### config.mk
export PLATFORM = asap7
export DESIGN_NAME = conv_addr_gen
export DESIGN_NICKNAME = d
export VERILOG_FILES = /design/src/rtl/conv_addr_gen.sv
export SDC_FILE = /design/constraint.sdc
export NUM_CORES = 1
export LEC_CHECK = 0
export BUFFER_PORTS_ARGS = -buffer_cell BUFx3_ASAP7_75t_R
export CORE_MARGIN = 2
export CORE_UTILIZATION = 45
export CORNER = BC
export CTS_BUF_LIST = BUFx4_ASAP7_75t_R BUFx8_ASAP7_75t_R
export DETAILED_ROUTE_END_ITERATION = 12
export PLACE_DENSITY = 0.64
export SLEW_MARGIN = 0
export SYNTH_ARGS = -nofsm -noshare
export SYNTH_HDL_FRONTEND = slang
export SYNTH_SLANG_ARGS = --single-unit
### constraint.sdc
# times in ps, capacitances in fF
create_clock -name clock -period 600 [get_ports clock]
set_input_delay 0 -clock clock [delete_from_list [all_inputs] [get_ports clock]]
set_output_delay 0 -clock clock [all_outputs]
set_load 1 [all_outputs]
### src/rtl/conv_addr_gen.sv
// conv_addr_gen: loop-nest address generator for one convolution layer.
// Optional zero-padding border is built only when CONV_PAD_EN is defined.
module conv_addr_gen #(
    parameter int K         = 5,
    parameter int IN_SIZE   = 32,
    parameter int IN_CH     = 1,
    parameter int OUT_CH    = 6,
    parameter int LANES     = 4,
    parameter int STRIDE    = 1,
    parameter int PAD       = 0,
    parameter int OUT_DELAY = 9,
    parameter int ADDR_W    = 16
) (
    input  logic              clock,
    input  logic              reset,
    input  logic              start,
    input  logic              en,
    output logic              busy,
    output logic              done,
    output logic              addr_valid,
    output logic [ADDR_W-1:0] ifm_addr,
    output logic [ADDR_W-1:0] weight_addr,
    output logic              ifm_pad,
    output logic              acc_clear,
    output logic              out_wea,
    output logic [ADDR_W-1:0] out_addr
);

`ifdef CONV_PAD_EN
    localparam int PADE = PAD;
`else
    localparam int PADE = 0;
`endif

    localparam int NW       = (IN_CH + LANES - 1) / LANES;
    localparam int OUT_SIZE = (IN_SIZE + 2 * PADE - K) / STRIDE + 1;

    localparam int M1 = (K > NW) ? K : NW;
    localparam int M2 = (M1 > OUT_SIZE) ? M1 : OUT_SIZE;
    localparam int M3 = (M2 > OUT_CH) ? M2 : OUT_CH;
    localparam int M4 = (M3 > OUT_DELAY + 1) ? M3 : OUT_DELAY + 1;
    localparam int CW = $clog2(M4 + 1);

    localparam longint LIM     = (longint'(1) << ADDR_W) - 1;
    localparam longint IFM_MAX = longint'(NW) * IN_SIZE * IN_SIZE - 1;
    localparam longint WGT_MAX = longint'(OUT_CH) * NW * K * K - 1;
    localparam longint OUT_MAX = longint'(OUT_CH) * OUT_SIZE * OUT_SIZE - 1;

    if (IFM_MAX > LIM || WGT_MAX > LIM || OUT_MAX > LIM) begin : g_addr_overflow
        $error("conv_addr_gen: address range exceeds ADDR_W");
    end

    if (OUT_DELAY < 1 || PAD < 0 || STRIDE < 1 ||
        K > IN_SIZE + 2 * PADE) begin : g_bad_params
        $error("conv_addr_gen: illegal parameter set");
    end

    typedef enum logic [1:0] {
        IDLE,
        RUN,
        DRAIN,
        DONE
    } state_t;

    state_t state_q, state_d;

    logic [CW-1:0] j_q, j_d, i_q, i_d, n_q, n_d;
    logic [CW-1:0] c_q, c_d, r_q, r_d, m_q, m_d;
    logic [CW-1:0] dcnt_q, dcnt_d;

    logic busy_q, busy_d, done_q, done_d;
    logic addr_valid_q, addr_valid_d;
    logic acc_clear_q, acc_clear_d;
    logic ifm_pad_q, ifm_pad_d;
    logic tap_last_q, tap_last_d;
    logic [ADDR_W-1:0] ifm_addr_q, ifm_addr_d;
    logic [ADDR_W-1:0] weight_addr_q, weight_addr_d;
    logic [ADDR_W-1:0] pix_addr_q, pix_addr_d;

    logic              dly_wea_q  [OUT_DELAY];
    logic              dly_wea_d  [OUT_DELAY];
    logic [ADDR_W-1:0] dly_addr_q [OUT_DELAY];
    logic [ADDR_W-1:0] dly_addr_d [OUT_DELAY];

    logic issue;
    logic wrap_j, wrap_i, wrap_n, wrap_c, wrap_r, wrap_m;
    logic [ADDR_W-1:0] y_a, x_a, ifm_c, wgt_c, pix_c;
    logic pad_c;

    assign wrap_j = (j_q == CW'(K - 1));
    assign wrap_i = (i_q == CW'(K - 1));
    assign wrap_n = (n_q == CW'(NW - 1));
    assign wrap_c = (c_q == CW'(OUT_SIZE - 1));
    assign wrap_r = (r_q == CW'(OUT_SIZE - 1));
    assign wrap_m = (m_q == CW'(OUT_CH - 1));

    // FSM next state and loop-nest counter advance
    always_comb begin
        state_d = state_q;
        j_d     = j_q;
        i_d     = i_q;
        n_d     = n_q;
        c_d     = c_q;
        r_d     = r_q;
        m_d     = m_q;
        dcnt_d  = dcnt_q;
        issue   = 1'b0;
        unique case (state_q)
            IDLE: begin
                if (start) begin
                    state_d = RUN;
                    j_d = '0;
                    i_d = '0;
                    n_d = '0;
                    c_d = '0;
                    r_d = '0;
                    m_d = '0;
                end
            end
            RUN: begin
                if (en) begin
                    issue = 1'b1;
                    j_d = wrap_j ? '0 : j_q + CW'(1);
                    if (wrap_j)
                        i_d = wrap_i ? '0 : i_q + CW'(1);
                    if (wrap_j && wrap_i)
                        n_d = wrap_n ? '0 : n_q + CW'(1);
                    if (wrap_j && wrap_i && wrap_n)
                        c_d = wrap_c ? '0 : c_q + CW'(1);
                    if (wrap_j && wrap_i && wrap_n && wrap_c)
                        r_d = wrap_r ? '0 : r_q + CW'(1);
                    if (wrap_j && wrap_i && wrap_n && wrap_c && wrap_r) begin
                        m_d = wrap_m ? '0 : m_q + CW'(1);
                        if (wrap_m) begin
                            state_d = DRAIN;
                            dcnt_d  = '0;
                        end
                    end
                end
            end
            DRAIN: begin
                if (dcnt_q == CW'(OUT_DELAY))
                    state_d = DONE;
                else
                    dcnt_d = dcnt_q + CW'(1);
            end
            DONE: state_d = IDLE;
            default: state_d = IDLE;
        endcase
    end

`ifdef CONV_PAD_EN
    localparam int YW = $clog2(IN_SIZE + 2 * PADE + 1) + 1;
    logic [YW-1:0]        yu, xu;
    logic signed [YW-1:0] ys, xs;

    // Signed tap coordinates and border detection
    always_comb begin
        yu = YW'(r_q) * YW'(STRIDE) + YW'(i_q);
        xu = YW'(c_q) * YW'(STRIDE) + YW'(j_q);
        ys = $signed(yu - YW'(PADE));
        xs = $signed(xu - YW'(PADE));
        pad_c = (ys < 0) || (ys > $signed(YW'(IN_SIZE - 1))) ||
                (xs < 0) || (xs > $signed(YW'(IN_SIZE - 1)));
        y_a = ADDR_W'(yu - YW'(PADE));
        x_a = ADDR_W'(xu - YW'(PADE));
    end
`else
    // Tap coordinates without a padding border
    always_comb begin
        pad_c = 1'b0;
        y_a = ADDR_W'(r_q) * ADDR_W'(STRIDE) + ADDR_W'(i_q);
        x_a = ADDR_W'(c_q) * ADDR_W'(STRIDE) + ADDR_W'(j_q);
    end
`endif

    // Address arithmetic and registered-output next values
    always_comb begin
        ifm_c = ADDR_W'(n_q) * ADDR_W'(IN_SIZE * IN_SIZE)
              + y_a * ADDR_W'(IN_SIZE) + x_a;
        if (pad_c)
            ifm_c = '0;
        wgt_c = ADDR_W'(m_q) * ADDR_W'(NW * K * K)
              + ADDR_W'(n_q) * ADDR_W'(K * K)
              + ADDR_W'(i_q) * ADDR_W'(K) + ADDR_W'(j_q);
        pix_c = ADDR_W'(m_q) * ADDR_W'(OUT_SIZE * OUT_SIZE)
              + ADDR_W'(r_q) * ADDR_W'(OUT_SIZE) + ADDR_W'(c_q);
        addr_valid_d  = issue;
        acc_clear_d   = issue && (n_q == '0) && (i_q == '0) && (j_q == '0);
        ifm_pad_d     = issue && pad_c;
        tap_last_d    = issue && wrap_n && wrap_i && wrap_j;
        ifm_addr_d    = issue ? ifm_c : ifm_addr_q;
        weight_addr_d = issue ? wgt_c : weight_addr_q;
        pix_addr_d    = issue ? pix_c : pix_addr_q;
        busy_d        = (state_d == RUN) || (state_d == DRAIN);
        done_d        = (state_d == DONE);
    end

    // Output-write delay line shifts every cycle to track the MAC pipeline
    always_comb begin
        dly_wea_d[0]  = tap_last_q;
        dly_addr_d[0] = pix_addr_q;
        for (int k = 1; k < OUT_DELAY; k++) begin
            dly_wea_d[k]  = dly_wea_q[k-1];
            dly_addr_d[k] = dly_addr_q[k-1];
        end
    end

    // State, counters and registered outputs
    always_ff @(posedge clock) begin
        if (reset) begin
            state_q       <= IDLE;
            j_q           <= '0;
            i_q           <= '0;
            n_q           <= '0;
            c_q           <= '0;
            r_q           <= '0;
            m_q           <= '0;
            dcnt_q        <= '0;
            busy_q        <= 1'b0;
            done_q        <= 1'b0;
            addr_valid_q  <= 1'b0;
            acc_clear_q   <= 1'b0;
            ifm_pad_q     <= 1'b0;
            tap_last_q    <= 1'b0;
            ifm_addr_q    <= '0;
            weight_addr_q <= '0;
            pix_addr_q    <= '0;
        end else begin
            state_q       <= state_d;
            j_q           <= j_d;
            i_q           <= i_d;
            n_q           <= n_d;
            c_q           <= c_d;
            r_q           <= r_d;
            m_q           <= m_d;
            dcnt_q        <= dcnt_d;
            busy_q        <= busy_d;
            done_q        <= done_d;
            addr_valid_q  <= addr_valid_d;
            acc_clear_q   <= acc_clear_d;
            ifm_pad_q     <= ifm_pad_d;
            tap_last_q    <= tap_last_d;
            ifm_addr_q    <= ifm_addr_d;
            weight_addr_q <= weight_addr_d;
            pix_addr_q    <= pix_addr_d;
        end
    end

    // Delay-line registers; reset drops any pending write
    always_ff @(posedge clock) begin
        for (int k = 0; k < OUT_DELAY; k++) begin
            if (reset) begin
                dly_wea_q[k]  <= 1'b0;
                dly_addr_q[k] <= '0;
            end else begin
                dly_wea_q[k]  <= dly_wea_d[k];
                dly_addr_q[k] <= dly_addr_d[k];
            end
        end
    end

    assign busy        = busy_q;
    assign done        = done_q;
    assign addr_valid  = addr_valid_q;
    assign ifm_addr    = ifm_addr_q;
    assign weight_addr = weight_addr_q;
    assign ifm_pad     = ifm_pad_q;
    assign acc_clear   = acc_clear_q;
    assign out_wea     = dly_wea_q[OUT_DELAY-1];
    assign out_addr    = dly_addr_q[OUT_DELAY-1];

endmodule
==> results of run 1 <==
critical path, cell delays in order, from the launching register on:
cell	delay (ps)
DFFHQNx1_ASAP7_75t_R	59
OR2x2_ASAP7_75t_R	27
FAx1_ASAP7_75t_R	33
INVx1_ASAP7_75t_R	14
FAx1_ASAP7_75t_R	37
INVx1_ASAP7_75t_R	14
FAx1_ASAP7_75t_R	50
FAx1_ASAP7_75t_R	82
NOR3x1_ASAP7_75t_R	20
NOR2x1_ASAP7_75t_R	21
FAx1_ASAP7_75t_R	37
OA21x2_ASAP7_75t_R	24
OA21x2_ASAP7_75t_R	15
OA22x2_ASAP7_75t_R	17
XNOR2x2_ASAP7_75t_R	24
XNOR2x2_ASAP7_75t_R	20
OA211x2_ASAP7_75t_R	18
registers in the layout, summed over array words and instances (netlist names), 2 cells and up:
signal and cells:
c_q 5, dcnt_q 5, dly_addr_q 135, dly_wea_q 9
i_q 5, ifm_addr 16, j_q 5, m_q 5
n_q 5, pix_addr_q 15, r_q 5, state_q 2
weight_addr 11
power by group:
part / leakage, nW / switching (W) / internal, W
logic: 61.9 / 0.0000465 / 0.0000375
clock network: 5.20 / 0.000200 / 0.000248
registers: 37.5 / 0.00000679 / 0.000588
total: 105 / 0.000253 / 0.000873
per-stage QoR:
stage / instance area [sq um] / power [W] / setup WS (ps) / std cells
2_1_floorplan: 150 / 0.000686 / 55.4 / 1069
3_3_place_gp: 155 / 0.000696 / 78.3 / 1206
3_5_place_dp: 155 / 0.000696 / 71.8 / 1206
4_1_cts: 162 / 0.00114 / 73.6 / 1259
5_1_grt: 162 / 0.00116 / 51.1 / 1259
6_report: 162 / 0.00113 / 75.7 / 1259
kinds of logic after synthesis:
| group | count (synthesis) | synth area share, % |
|---|---|---|
| other | 1 | 0.0291 |
| adders and majority gates | 50 | 6.31 |
| DFF | 228 | 44.3 |
| buffers and inverters | 176 | 6.51 |
| xor gates and xnor gates | 87 | 9.29 |
| AOI/OAI and AO/OA | 141 | 10.9 |
| and+or+nand+nor | 380 | 22.7 |
placed cells by master (no fill, tap or decap), types with 13 or more instances in the layout:
cell type	n
DFFHQNx1_ASAP7_75t_R	228
NOR2x1_ASAP7_75t_R	176
INVx1_ASAP7_75t_R	111
BUFx3_ASAP7_75t_R	65
XNOR2x2_ASAP7_75t_R	60
NAND2x1_ASAP7_75t_R	56
FAx1_ASAP7_75t_R	40
AND2x2_ASAP7_75t_R	37
OR3x1_ASAP7_75t_R	32
AO21x1_ASAP7_75t_R	31
AND3x1_ASAP7_75t_R	30
OA211x2_ASAP7_75t_R	29
XOR2x2_ASAP7_75t_R	27
BUFx8_ASAP7_75t_R	25
OR2x2_ASAP7_75t_R	23
OA21x2_ASAP7_75t_R	23
OAI21x1_ASAP7_75t_R	15
BUFx4_ASAP7_75t_R	15
AOI21x1_ASAP7_75t_R	13
per-layer routing:
metal | track usage, % | share of wire [%]
M2 | 13.8 | 44
M5 | 1.31 | 2.3
M7 | 0 | 0
M6 | 0 | 0
M4 | 1.26 | 7.7
M3 | 10.7 | 46
worst paths after layout:
check                     end        startpoint  slack, ps
max            weight_addr[8]            i_q[2]         76
min          dly_addr_q[3][7]             reset          2
max reg2reg    weight_addr[8]            i_q[2]         76
min reg2reg  dly_addr_q[3][0]  dly_addr_q[2][0]         28
cell type report:
class / count / area [sq um]
clock buffer: 39 / 5.80
tap: 134 / 3.91
fill: 1572 / 167
sequential: 228 / 66.5
tie: 7 / 0.306
inverter: 112 / 4.91
timing repair buffer: 75 / 6.52
clock inverter: 6 / 0.467
multi-input combinational: 658 / 73.8
timing repair:
item | CTS | global route
setup buffers | 0 | 0
hold buffers | 8 | 0
setup endpoints to repair | 0 | 0
hold endpoints to repair | 167 | 0
==> results.toml, run 1 <==
[logic_synthesis]
synth_top_flop_cell = "DFFHQNx1_ASAP7_75t_R"
post-synth-top-count-cell = "DFFHQNx1_ASAP7_75t_R"
netlist_top_cells_area = "DFFHQNx1_ASAP7_75t_R 44%, NOR2x1_ASAP7_75t_R 10%, XNOR2x2_ASAP7_75t_R 6.4%"
synth.yosys.seq_area_share_pct = 44.3
syn_std_cell_area_sq_um = 150
syn_inst = 1063
asyncSetResetFlopFracSynth_pct = 0
synth_top_cells_by_count = "228 x DFFHQNx1_ASAP7_75t_R, 176 x NOR2x1_ASAP7_75t_R, 111 x INVx1_ASAP7_75t_R"
synth_top_cell_area_share_pct = 44.3
ys_ff_latch = 228
synth_warnings = 1
synth_largest_area_cell = "DFFHQNx1_ASAP7_75t_R"
syn_avg_cell_area_sq_um = 0.141
netlist-cell-type-count = 43

[cts]
cts_max_path_buffers = 3
clkLatencyLatePin_ps = 73
path_clk_slew_ps = 13
numClockSinks = 228
cts_htree_levels = 1
numCtsBuffers = 25
cts_resized = 0
tritoncts = "built"
cts_root_buffer = "BUFx4_ASAP7_75t_R"

[finish]
post_route_cells_drive_above_1_share_pct = 30.9
num_antenna_cells = 0
area_growth_pct = 8.06
num-nets-final = 1151
fin_util_pct = 49.3

[floorplanning]
die_width_um = 22.3
die_y_um = 22.3
floorplan.rows = 67
floorplan.die_area_sq_um = 496
initial_utilization_pct = 45.6
core_sq_um = 329
io_pins = 58

[worst_setup_path]
critPathRequiredTime_ps = 664
cp-start-kind = "flop"
worstPathArrival_ps = 588
critical_path_class = "reg -> reg"
worst-path-max-fanout = 8
worst_setup_path_end_kind = "flop"
worst-r2r-cell-count = 16

[route]
detail_route.first_pass.iterations = 4
remaining_drc_errors = 0
routed_wl_per_cell_um = 1.83
wl_m4_um = 177
m3_wirelength_um = 1070
ant_nets = 0
first_iter_violations = 183
vias_per_cell = 6.61
via_total_after_detailed_routing = 8323
m2_length_um = 1010
drt-total-wl_um = 2300

[sta]
fmaxAchievable_mhz = 1910
whs_ps = 1.50
fin_skew_ps = 5.60
final_hold_viol_count = 0
grt_setup_unrepaired = "false"
report.final.setup_viol = 0
finalCritPeriodShare_pct = 87.4
worst_slew_pin_slew_ps = 204
setup_tns_ps = 0
relSlewSlack_pct = 36.3
period_needed_ps = 524
slew_violations = 0

[placed_design]
port_buffers = 50
global_placer_s_final_weighted_congestion = 0.562
dpl_wire_length_um = 1670

[global_routing]
first_global_vias = 7561
grt_pass1_wl_um = 3740
grt_overflow_total = 0
maximum_number_of_pins_on_one_net_before_global_route_repair = 76
groute.usage.overall_pct = 5.56

[hold_path]
worst_hold_path_cell_count = 4
tightest_hold_check_type = "in -> reg"

[status]
status = "finished, final reports clean"

[pwr]
static-leakage-power_nw = 105
pwr_density_cell_nw_per_um2 = 6940
vdd.ir_drop.worst_v = 0.00200

[job]
max_cap_violations = 0
(Power assumes the default switching activity.)
==> inputs of run 2 (changes only) <==
Settings changed: MAX_ROUTING_LAYER from default to M5, PLACE_DENSITY 0.64 to default.
Clock period 600 ps to 545 ps, I/O delays scaled along.
==> run 2 against run 1 <==
Via count grew 0.13%. Die area is the same. Setup slack lost 44 ps. Sequential cell count is the same. Clock-buffer cell count shrank 1. Sequential share of layout area shrank 0.29 points. Non-clock buffer count grew 12. Critical path type unchanged.
==> results.toml, run 2 (synthesis gave the netlist of run 1 again) <==
[placed_design]
dpl_wire_length_um = 1740
dp_cells = 1213
global_placer_s_final_weighted_congestion = 0.622
port_buffers = 50

[cts]
tritoncts = "built"
cts_root_buffer = "BUFx4_ASAP7_75t_R"
cts_max_path_buffers = 3
post-cts-setup-buffer-count = 0
path_clk_slew_ps = 13
numClockSinks = 228
clkLatencyLatePin_ps = 75
cts_htree_levels = 1
numCtsBuffers = 27

[hold_path]
tightest_hold_check_type = "in -> reg"

[finish]
num-nets-final = 1165
num_antenna_cells = 0
number_of_flip_flops_under_the_largest_register_name = 135
layout.filler_cells = 1639
highest_count_cells_in_the_layout_ignoring_fill_and_taps = "228 x DFFHQNx1_ASAP7_75t_R, 176 x NOR2x1_ASAP7_75t_R, 111 x INVx1_ASAP7_75t_R"
post_route_cells_drive_above_1_share_pct = 31.7
most_common_cell_after_layout_fill_and_taps_aside = "DFFHQNx1_ASAP7_75t_R"
most_flop_heavy_register = "dly_addr_q"
final-instance-count-excl-fill = 1271
area_growth_pct = 8.82

[status]
status = "finished, final reports clean"

[global_routing]
first_global_vias = 7788
grt_pass1_wl_um = 3920
groute.usage.overall_pct = 7.63
maximum_number_of_pins_on_one_net_before_global_route_repair = 92
grt_overflow_total = 0

[worst_setup_path]
cp-start-kind = "flop"
worst_setup_path_end_kind = "flop"
critical_path_class = "reg -> reg"
worstPathArrival_ps = 580
critPathRequiredTime_ps = 611
worst-path-max-fanout = 9

[floorplanning]
floorplan.die_area_sq_um = 496
die_y_um = 22.3
die_width_um = 22.3
floorplan.rows = 67
initial_utilization_pct = 45.6
core_sq_um = 329
io_pins = 58

[sta]
worst_slew_pin_slew_ps = 237
finalCritPeriodShare_pct = 94.2
relSlewSlack_pct = 26.0
period_needed_ps = 514
report.final.setup_viol = 0
setup_tns_ps = 0
slew_violations = 0
final_hold_viol_count = 0
fmaxAchievable_mhz = 1950
fin_skew_ps = 5.87
grt_setup_unrepaired = "false"

[route]
first_iter_violations = 228
remaining_drc_errors = 0
detail_route.first_pass.iterations = 4
ant_nets = 0
vias_per_cell = 6.56
routed_wl_per_cell_um = 1.91
via_total_after_detailed_routing = 8334
drt-total-wl_um = 2430

[pwr]
pwr_density_cell_nw_per_um2 = 7680
static-leakage-power_nw = 106
vdd.ir_drop.worst_v = 0.00210

[job]
max_cap_violations = 0
==> run 2: layout make-up <==
class                      count  area [sq um]  share of cell area (%)
tap                          134          3.91                    2.39
sequential                   228          66.5                    40.7
multi-input combinational    658          73.8                    45.2
timing repair buffer          87          7.49                    4.59
tie                            7         0.306                   0.187
clock buffer                  38          5.92                    3.62
clock inverter                 7         0.510                   0.312
inverter                     112          4.91                    3.01
==> run 2: timing repair <==
action | CTS | global route
endpoints found under the setup margin | 0 | 1
hold buffers | 13 | 0
resized for setup | 0 | 0
endpoints found under the hold margin | 55 | 0
==> run 2: power by group <==
part | total, W | internal [W] | switching [W]
Combinational | 0.0000937 | 0.0000418 | 0.0000518
Clock | 0.000506 | 0.000281 | 0.000225
Sequential | 0.000655 | 0.000648 | 0.00000765
Total | 0.00126 | 0.000971 | 0.000284
==> run 2: critical path: stages (launching register included) <==
cell and delay (ps):
DFFHQNx1_ASAP7_75t_R 59, OR2x2_ASAP7_75t_R 28, FAx1_ASAP7_75t_R 34, INVx1_ASAP7_75t_R 15
FAx1_ASAP7_75t_R 35, INVx1_ASAP7_75t_R 14, FAx1_ASAP7_75t_R 48, FAx1_ASAP7_75t_R 76
NOR3x1_ASAP7_75t_R 19, NOR2x1_ASAP7_75t_R 20, FAx1_ASAP7_75t_R 37, OA21x2_ASAP7_75t_R 24
OA21x2_ASAP7_75t_R 15, OA22x2_ASAP7_75t_R 17, XNOR2x2_ASAP7_75t_R 24, XNOR2x2_ASAP7_75t_R 20
OA211x2_ASAP7_75t_R 18
==> run 2: worst paths after layout <==
check,endpoint,slack [ps],depth (start not counted),start
max,weight_addr[8],31,16,i_q[4]
min,state_q[1],4,8,en
max reg2reg,weight_addr[8],31,16,i_q[4]
min reg2reg,dly_addr_q[4][11],29,1,dly_addr_q[3][11]
==> run 2: per-layer routing <==
| layer | vias up | global-route usage [%] | wire length (um) |
|---|---|---|---|
| M4 | 69 | 1.46 | 178 |
| M1 | 3392 | - | - |
| M3 | 306 | 11.1 | 1100 |
| M7 | - | - | 0 |
| M5 | 0 | 1.39 | 73 |
| M2 | 4567 | 14.5 | 1070 |
| M6 | 0 | - | 0 |
==> run 2: stage by stage <==
| stage | power (W) | utilization, % | area [sq um] | hold slack, ps | worst slack, ps |
|---|---|---|---|---|---|
| floorplan | 0.000755 | - | 150 | 14.3 | 0.379 |
| global placement | 0.000767 | 47.4 | 156 | 32.9 | 25.6 |
| global route | 0.00129 | 49.6 | 163 | 2.38 | 9.22 |
| finish | 0.00126 | 49.6 | 163 | 4.03 | 31.4 |
| CTS | 0.00126 | 49.6 | 163 | 0.105 | 23.5 |
| detailed placement | 0.000768 | 47.4 | 156 | 33.0 | 19.4 |
